===== src/rtl/aes_session_ctrl.sv =====
// Session sequencer for the 16-bit AES demo: plaintext capture, encryption handshake,
// password gating with failure counting and timed lockout. All outputs except enc_start are Moore.
module aes_session_ctrl #(
    parameter int unsigned AES_TIMEOUT    = 64,
    parameter int unsigned MAX_TRIES      = 3,
    parameter int unsigned LOCKOUT_CYCLES = 100_000_000
) (
    input  logic        CLKIN,
    input  logic        RESET,
    input  logic        load_btn,
    input  logic [15:0] plain_in,
    input  logic        enc_done,
    input  logic [15:0] enc_data,
    input  logic        pw_ok,
    input  logic        pw_bad,
    output logic        enc_start,
    output logic [15:0] enc_in,
    output logic [15:0] cipher_reg,
    output logic [1:0]  disp_sel,
    output logic        pw_arm,
    output logic        locked,
    output logic        busy,
    output logic [3:0]  led_status
);

    localparam int unsigned TW = (AES_TIMEOUT > 1) ? $clog2(AES_TIMEOUT) : 1;
    localparam int unsigned LW = (LOCKOUT_CYCLES > 1) ? $clog2(LOCKOUT_CYCLES) : 1;
    localparam logic [TW-1:0] TO_LAST  = TW'(AES_TIMEOUT - 1);
    localparam logic [LW-1:0] LK_LAST  = LW'(LOCKOUT_CYCLES - 1);
    localparam logic [1:0]    TRY_LAST = 2'(MAX_TRIES - 1);

    localparam logic [2:0] StIdle      = 3'd0;
    localparam logic [2:0] StEncrypt   = 3'd1;
    localparam logic [2:0] StWaitPw    = 3'd2;
    localparam logic [2:0] StShowPlain = 3'd3;
    localparam logic [2:0] StLockout   = 3'd4;
    localparam logic [2:0] StError     = 3'd5;

    logic [2:0]    state_q, state_d;
    logic          load_q;
    logic          ld_edge;
    logic [TW-1:0] tcnt_q, tcnt_d;
    logic [LW-1:0] lcnt_q, lcnt_d;
    logic [1:0]    tries_q, tries_d;
    logic [15:0]   enc_in_d, cipher_d;
    logic          start_d;
    logic [1:0]    disp_d;
    logic [3:0]    led_d;

    assign ld_edge = load_btn & ~load_q;

    always_comb begin
        state_d  = state_q;
        tcnt_d   = tcnt_q;
        lcnt_d   = lcnt_q;
        tries_d  = tries_q;
        enc_in_d = enc_in;
        cipher_d = cipher_reg;
        start_d  = 1'b0;
        case (state_q)
            StIdle: begin
                if (ld_edge) begin
                    enc_in_d = plain_in;
                    tcnt_d   = '0;
                    start_d  = 1'b1;
                    state_d  = StEncrypt;
                end
            end
            StEncrypt: begin
                // enc_done takes priority over the timeout in the terminal cycle
                if (enc_done) begin
                    cipher_d = enc_data;
                    tries_d  = '0;
                    state_d  = StWaitPw;
                end else if (tcnt_q == TO_LAST) begin
                    state_d = StError;
                end else begin
                    tcnt_d = tcnt_q + TW'(1);
                end
            end
            StWaitPw: begin
                if (pw_bad) begin
                    tries_d = tries_q + 2'd1;
                    if (tries_q == TRY_LAST) begin
                        lcnt_d  = '0;
                        state_d = StLockout;
                    end
                end else if (pw_ok) begin
                    state_d = StShowPlain;
                end
            end
            StShowPlain: begin
                if (ld_edge) begin
                    tries_d = '0;
                    state_d = StIdle;
                end
            end
            StLockout: begin
                if (lcnt_q == LK_LAST) begin
                    tries_d = '0;
                    state_d = StWaitPw;
                end else begin
                    lcnt_d = lcnt_q + LW'(1);
                end
            end
            StError: begin
                if (ld_edge) state_d = StIdle;
            end
            default: state_d = StIdle;
        endcase
    end

    // Outputs are decoded from the next state so the registers line up with state_q
    always_comb begin
        disp_d = 2'b00;
        case (state_d)
            StWaitPw:             disp_d = 2'b01;
            StShowPlain:          disp_d = 2'b10;
            StLockout, StError:   disp_d = 2'b11;
            default:              disp_d = 2'b00;
        endcase
        led_d = {state_d == StError, tries_d > 2'd2, tries_d > 2'd1, tries_d > 2'd0};
    end

    always_ff @(posedge CLKIN or posedge RESET) begin
        if (RESET) begin
            state_q    <= StIdle;
            load_q     <= 1'b1;
            tcnt_q     <= '0;
            lcnt_q     <= '0;
            tries_q    <= '0;
            enc_in     <= '0;
            cipher_reg <= '0;
            enc_start  <= 1'b0;
            disp_sel   <= 2'b00;
            pw_arm     <= 1'b0;
            locked     <= 1'b0;
            busy       <= 1'b0;
            led_status <= '0;
        end else begin
            state_q    <= state_d;
            load_q     <= load_btn;
            tcnt_q     <= tcnt_d;
            lcnt_q     <= lcnt_d;
            tries_q    <= tries_d;
            enc_in     <= enc_in_d;
            cipher_reg <= cipher_d;
            enc_start  <= start_d;
            disp_sel   <= disp_d;
            pw_arm     <= (state_d == StWaitPw);
            locked     <= (state_d == StLockout);
            busy       <= (state_d == StEncrypt);
            led_status <= led_d;
        end
    end

endmodule


===== config.mk =====
export PLATFORM = ihp-sg13g2
export DESIGN_NAME = aes_session_ctrl
export DESIGN_NICKNAME = d
export VERILOG_FILES = /design/src/rtl/aes_session_ctrl.sv
export SDC_FILE = /design/constraint.sdc
export NUM_CORES = 1
export LEC_CHECK = 0
export BUFFER_PORTS_ARGS = -buffer_cell sg13g2_buf_1
export CORE_MARGIN = 20
export CORE_UTILIZATION = 50
export DETAILED_ROUTE_END_ITERATION = 12
export PLACE_DENSITY = 0.75
export SYNTH_ARGS = -nofsm -noshare
export SYNTH_HDL_FRONTEND = slang
export SYNTH_SLANG_ARGS = --single-unit
export TNS_END_PERCENT = 50

===== constraint.sdc =====
create_clock -name CLKIN -period 2.4 [get_ports CLKIN]
set_input_delay 0.36 -clock CLKIN [delete_from_list [all_inputs] [get_ports CLKIN]]
set_output_delay 0.36 -clock CLKIN [all_outputs]
set_load 0.01 [all_outputs]

==> implementation parameters, run 1 <==
Parameter                              Value

Outcome
  Result of the run ... finished with violations
  Violated checks ... max-fanout violations

STA
  Total negative slack for setup checks ... 0 ns
  Final-report hold violation count ... 0
  Min Clock Period, post-route ... 1.61 ns
  Max-fanout violation count ... 1
  RSZ-0062 raised after global routing ... no
  Maximum clock rate ... 621 MHz
  Slew Limit Headroom ... 82.4%
  Worst clock skew on the final layout ... 0.0116 ns
  Final critical-path share of the clock period ... 67.1%
  Final setup violation count ... 0
  Number of slew-limit violations in the final report ... 0
  Transition time of the tightest slew-check pin ... 0.440 ns

Placed design
  GPL Wtd Cong ... 0.470
  Port buffer count ... 79
  Final HPWL from detailed placement ... 9180 um
  Dpl cells ... 439

Global routing
  Maximum number of pins on one net before global-route repair ... 17
  Vias in the first global route ... 3,021
  Number of antenna violations at the first check in global routing ... 0
  Total grt overflow ... 0
  Global-route wire length before repair ... 19,000 um
  Global-route usage over all layers ... 6.92%

Clocking
  Total clock buffers created by CTS ... 17
  Longest Clk Path Bufs ... 2
  Setup Fix Bufs, Post-CTS ... 0
  Total clock sinks ... 80
  Post-CTS Resized ... 0
  Clock transition time at the flip-flop clock pins of the worst setup and hold paths ... 0.03 ns
  Clock Latency Late Sink ... 0.34 ns
  Maximum level of the CTS H-tree ... 4
  CTS Hold Bufs ... 0
  Clock tree root buffer cell ... buf_4
  Clock tree from TritonCTS ... done

Detailed routing
  Amount of wire on Metal4 after detailed routing ... 195 um
  Number of DRC markers in iteration 0 ... 123
  Detailed-routing wirelength on Metal2 ... 6370 um
  Wire length after detailed routing ... 12,000 um
  DRC violation count after routing ... 0
  Wirelength per Cell ... 26.3 um
  Detail Route Metal3 WL ... 5440 um
  Total via count after detailed routing ... 2,808
  Per-cell via count in the routed design ... 6.16
  Count of nets left with antenna violations after detail routing ... 0
  Drt pass-1 iters ... 5

Final layout
  Final non-filler cell total ... 456
  Most frequent standard cell in the layout excluding fill and tap cells ... buf_1
  Number of flip-flops under the largest register name ... 27
  Share of the core filled with cells in the final layout ... 59.2%
  Commonest non-fill, non-tap cells in the layout ... buf_1 (104), dfrbpq_1 (80), mux2_1 (43)
  Total inserted antenna cells ... 0
  Ratio of cells with drive above 1 in the final layout ... 5.04%
  Filler Cell Count ... 696
  Layout overhead on the synthesized area ... 14.8%
  Nets@finish ... 496

Power
  Part of the total power dissipated in combinational logic ... 21.6%
  Worst supply voltage drop on vdd ... 6.64 mV
  Total power density per cell area ... 597 nW/um^2
  Leakage Power ... 380 nW
  Part of the power in the clock network ... 17.9%
  Net Sw Frac ... 23.3%
  Sequential share of power ... 60.6%
  Internal power of the cells ... 3.58 mW
  Psw ... 1.09 mW
  Total power ... 4.67 mW

Die
  Core Area ... 13,200 um^2
  Total Die Area ... 24,600 um^2
  Taps Inserted ... 0
  Starting utilization of the core area ... 51.6%
  Number of core rows ... 30
  Number of top-level pins ... 80
  Die height ... 157 um
  Horizontal extent of the die ... 157 um

Synth
  Post-synth cell types ... 32
  Avg Synthesized Cell Area ... 19.5 um^2
  Mapped Area ... 6820 um^2
  Count of yosys warnings during synthesis ... 1
  Number of standard cells after synthesis ... 349
  Number of synthesized register bits ... 80
  Post-Syn Nets ... 387
  Register area share after synthesis ... 57.4%
  Leading register cell type out of synthesis ... dfrbpq_1

Critical path
  Buf/Inv on CP ... 3
  Max stage delay cell, worst path ... dfrbpq_1
  Largest incremental delay on the critical path ... 0.21 ns
  Endpoint arrival time on the critical path ... 1.83 ns
  Kind of launch point of the worst setup path ... flip-flop
  Critical Path, Cell by Cell ... buf_1, nand2b_1, nor3_1, and2_1, buf_1, buf_1, nor2_1, mux2_1
  Top Family by Delay on Critical Path ... simple AND/OR/NAND/NOR gates
  Cell mode on critical path ... buf_1
  Flop-to-flop setup slack ... 0.79 ns
  Required arrival time at the worst endpoint ... 2.61 ns
  Worst Path Max Fanout ... 8
  Setup crit end kind ... flip-flop
  Critical path class ... flip-flop to flip-flop

Job
  Maximum Capacitance Violations ... 0

Hold path
  Class of the most critical hold timing path ... input port to flip-flop
cells in the mapped netlist, drive strengths merged, types with 12 or more instances:
master,n,area share [%]
buf,15,2.1
nand4,12,1.9
nand3,13,1.7
dfrbpq,80,57
nor3,13,1.8
nand2,13,1.4
mux2,43,11
nor2,34,3.7
nor2b,15,2.0
o21ai,17,2.3
inv,23,1.8
kinds of logic after synthesis:
kind of cell    after synthesis  share of synthesized area (%)
compound gates               41                           6.36
xor+xnor                     10                           2.13
buf+inv                      38                           3.96
flops                        80                           57.4
mux                          43                           11.4
simple gates                137                           18.7
metrics by stage:
| step | hold WS, ns | instance area, um^2 | setup WS (ns) |
|---|---|---|---|
| after floorplan | 0.270 | 6820 | 0.444 |
| after CTS | 0.155 | 7830 | 0.809 |
| after global placement | 0.283 | 7440 | 0.864 |
| after detailed placement | 0.287 | 7440 | 0.787 |
| after global routing | 0.146 | 7830 | 0.663 |
| final | 0.170 | 7830 | 0.789 |
layout make-up:
| type | instances | area [um^2] | area share (%) |
|---|---|---|---|
| Clock buffer | 17 | 392 | 5.00 |
| Inverter | 23 | 125 | 1.60 |
| Multi-Input combinational cell | 231 | 2630 | 33.6 |
| Sequential cell | 80 | 3920 | 50.0 |
| Timing Repair Buffer | 105 | 764 | 9.75 |
path summary, 6_finish.rpt:
check	from	to	cells after the start
worst max-delay path	state_q[0]	lcnt_q[23]	8
worst min-delay path	load_btn	load_q	2
worst max register to register	state_q[0]	lcnt_q[23]	8
worst min register to register	tcnt_q[5]	tcnt_q[5]	2
max in group asynchronous	RESET	enc_in[11]	5
min in group asynchronous	RESET	cipher_reg[0]	2
layer usage:
layer   global-route usage [%]  share of wire, %  vias up
Metal4                       0               1.6        2
Metal2                    17.2                53     1275
Metal3                    11.2                45       40
Metal1                       -                 -     1491
Metal5                       0             0.050        -
power by group through the flow:
| stage | combinational [mW] | sequential [mW] | clock (mW) |
|---|---|---|---|
| final | 1.01 | 2.83 | 0.835 |
| after global routing | 1.13 | 2.88 | 0.902 |
| after CTS | 1.03 | 2.83 | 0.853 |
| after detailed placement | 1.01 | 2.85 | 0 |
| after global placement | 0.989 | 2.83 | 0 |
| after floorplan | 0.638 | 2.85 | 0 |
Note: power is estimated with default switching activity, not from simulation.
==> run 2, diff against run 1 <==
- PLACE_DENSITY: 0.75 -> 0.78
- clock period: 2.4 -> 1.35 ns (I/O delays scaled with it)
==> run 2 against run 1 <==
Net effect: the run still ends with max-fanout violations unresolved; clock skew decreased by 0.0051 ns; register-to-register slack got worse by 0.73 ns; via count increased by 6.2%; die area unchanged; hold slack got worse by 0.11 ns; final area increased by 4.2%; routed wire length increased by 2.8%; combinational power increased by 90%; sequential cell count unchanged; global-route usage about the same; critical path depth decreased by 1; non-clock buffer count increased by 29; largest power group unchanged; highest routed layer is now Metal4.
==> implementation parameters, run 2 (synthesized netlist as in run 1, its figures left out) <==
Parameter                              Value

Outcome
  Result of the run ... finished with violations
  Violated checks ... max-fanout violations

Global routing
  Number of antenna violations at the first check in global routing ... 0
  Total grt overflow ... 0
  Vias in the first global route ... 3,044
  Maximum number of pins on one net before global-route repair ... 17
  Global-route usage over all layers ... 6.96%
  Global-route wire length before repair ... 19,300 um

STA
  Final critical-path share of the clock period ... 95.9%
  Final-report hold violation count ... 0
  Max-fanout violation count ... 1
  Number of slew-limit violations in the final report ... 0
  RSZ-0062 raised after global routing ... yes
  Transition time of the tightest slew-check pin ... 0.238 ns
  Worst hold slack across all endpoints ... 0.0562 ns
  Final setup violation count ... 0
  Min Clock Period, post-route ... 1.29 ns
  Maximum clock rate ... 772 MHz
  Worst clock skew on the final layout ... 0.00652 ns
  Slew Limit Headroom ... 90.5%
  Total negative slack for setup checks ... 0 ns

Die
  Number of top-level pins ... 80
  Number of core rows ... 30
  Horizontal extent of the die ... 157 um
  Core Area ... 13,200 um^2
  Total Die Area ... 24,600 um^2
  Taps Inserted ... 0
  Die height ... 157 um
  Starting utilization of the core area ... 51.6%

Clocking
  Total clock sinks ... 80
  Clock tree root buffer cell ... buf_4
  Clock tree from TritonCTS ... done
  Clock Latency Late Sink ... 0.33 ns
  Maximum level of the CTS H-tree ... 4
  Total clock buffers created by CTS ... 17
  Clock transition time at the flip-flop clock pins of the worst setup and hold paths ... 0.04 ns
  Longest Clk Path Bufs ... 2

Critical path
  Critical Path, Cell by Cell ... nor4_1, nand4_1, buf_1, nor4_2, buf_1, nor3_1, mux2_1
  Cell depth of the worst flop-to-flop path ... 7
  Critical path class ... flip-flop to flip-flop
  Max stage delay cell, worst path ... dfrbpq_1
  Cell mode on critical path ... buf_1
  Worst Path Max Fanout ... 5
  Endpoint arrival time on the critical path ... 1.51 ns
  Beginning of the worst register-to-register path ... lcnt_q[11]
  Setup crit end kind ... flip-flop
  Kind of launch point of the worst setup path ... flip-flop
  Required arrival time at the worst endpoint ... 1.56 ns
  Flop-to-flop setup slack ... 0.06 ns
  Critical path origin ... lcnt_q[11]
  Largest incremental delay on the critical path ... 0.22 ns
  Reg-to-Reg End ... lcnt_q[3]

Final layout
  Nets@finish ... 525
  Ratio of cells with drive above 1 in the final layout ... 8.25%
  Number of flip-flops under the largest register name ... 27
  Layout overhead on the synthesized area ... 19.7%
  Total inserted antenna cells ... 0
  Final non-filler cell total ... 485
  Most frequent standard cell in the layout excluding fill and tap cells ... buf_1
  Commonest non-fill, non-tap cells in the layout ... buf_1 (119), dfrbpq_1 (80), mux2_1 (43)

Hold path
  Hold wc startpoint ... plain_in[0]
  Class of the most critical hold timing path ... input port to flip-flop
  Cell depth of the worst hold path ... 2
  Endpoint with the worst hold slack ... enc_in[0]

Placed design
  GPL Wtd Cong ... 0.464
  Final HPWL from detailed placement ... 9700 um
  Port buffer count ... 79
  Dpl cells ... 462

Detailed routing
  Wire length after detailed routing ... 12,400 um
  Total via count after detailed routing ... 2,983
  Number of DRC markers in iteration 0 ... 136
  DRC violation count after routing ... 0
  Amount of wire on Metal4 after detailed routing ... 359 um
  Per-cell via count in the routed design ... 6.15
  Detail Route Metal3 WL ... 5740 um
  Drt pass-1 iters ... 4
  Highest signal layer in the routed design ... Metal4
  Wirelength per Cell ... 25.5 um
  Count of nets left with antenna violations after detail routing ... 0
  Detailed-routing wirelength on Metal2 ... 6250 um

Power
  Part of the power in the clock network ... 17.6%
  Leakage Power ... 367 nW
  Part of the total power dissipated in combinational logic ... 22.8%
  Worst supply voltage drop on vdd ... 7.78 mV
  Internal power of the cells ... 6.44 mW
  Total power density per cell area ... 1030 nW/um^2
  Net Sw Frac ... 23.5%
  Sequential share of power ... 59.5%
  Psw ... 1.98 mW

Job
  Maximum Capacitance Violations ... 0
## run 2: cell types whose count changed in the layout (fill, tap and decap cells not counted), moves of 2 or more
cell   before  now
buf_1     104  119
buf_2       1    8
buf_8      16   20
buf_4       1    3
## run 2: repair_timing
item                                   4_1_cts  5_1_grt
setup buffers                                0        5
hold buffers                                 1        0
setup endpoints to repair                    0       26
gates resized for setup                      0        4
endpoints found under the hold margin        1        0
## run 2: layout make-up
type                       count  area, um^2
sequential                    80        3920
inverter                      23         127
timing repair buffer         134        1080
clock buffer                  17         392
fill                         655        5060
multi-input combinational    231        2650
## run 2: critical path, delay by kind of cell (launching register included)
kind,cells,cell delay (ns)
flip-flops,1,0.22
AND/OR/NAND/NOR,4,0.54
buffers and inverters,2,0.28
multiplexers,1,0.14
## run 2: worst max path at each step
stage	end	slack, ns	cells after the start
after global placement	disp_sel[1]	0.11	6
final	lcnt_q[3]	0.06	7
after global routing	pw_arm	-0.01	6
after detailed placement	pw_arm	0.05	6
after CTS	pw_arm	0.03	6
after floorplan	lcnt_q[26]	0.16	6
## run 2: through the flow
step	area (um^2)	total power, mW	setup slack (ns)	util [%]
floorplan	6820	6.19	0.163	-
global placement	7700	6.88	0.112	58.2
detailed placement	7700	6.96	0.0503	58.2
CTS	8110	8.47	0.0338	61.3
global route	8160	8.84	-0.0119	61.7
finish	8160	8.42	0.0550	61.7
## run 2: power by group through the flow
stage	combinational [mW]	clock, mW	sequential, mW
after floorplan	1.13	0	5.05
after global placement	1.88	0	4.99
after detailed placement	1.92	0	5.04
after CTS	1.94	1.51	5.01
after global routing	2.15	1.60	5.09
final	1.92	1.49	5.01
## run 2: per-layer routing
layer | track usage (%) | vias up
Metal1 | - | 1558
Metal2 | 17.1 | 1349
Metal3 | 11.4 | 76
Metal4 | 0 | 0
Metal5 | 0 | -
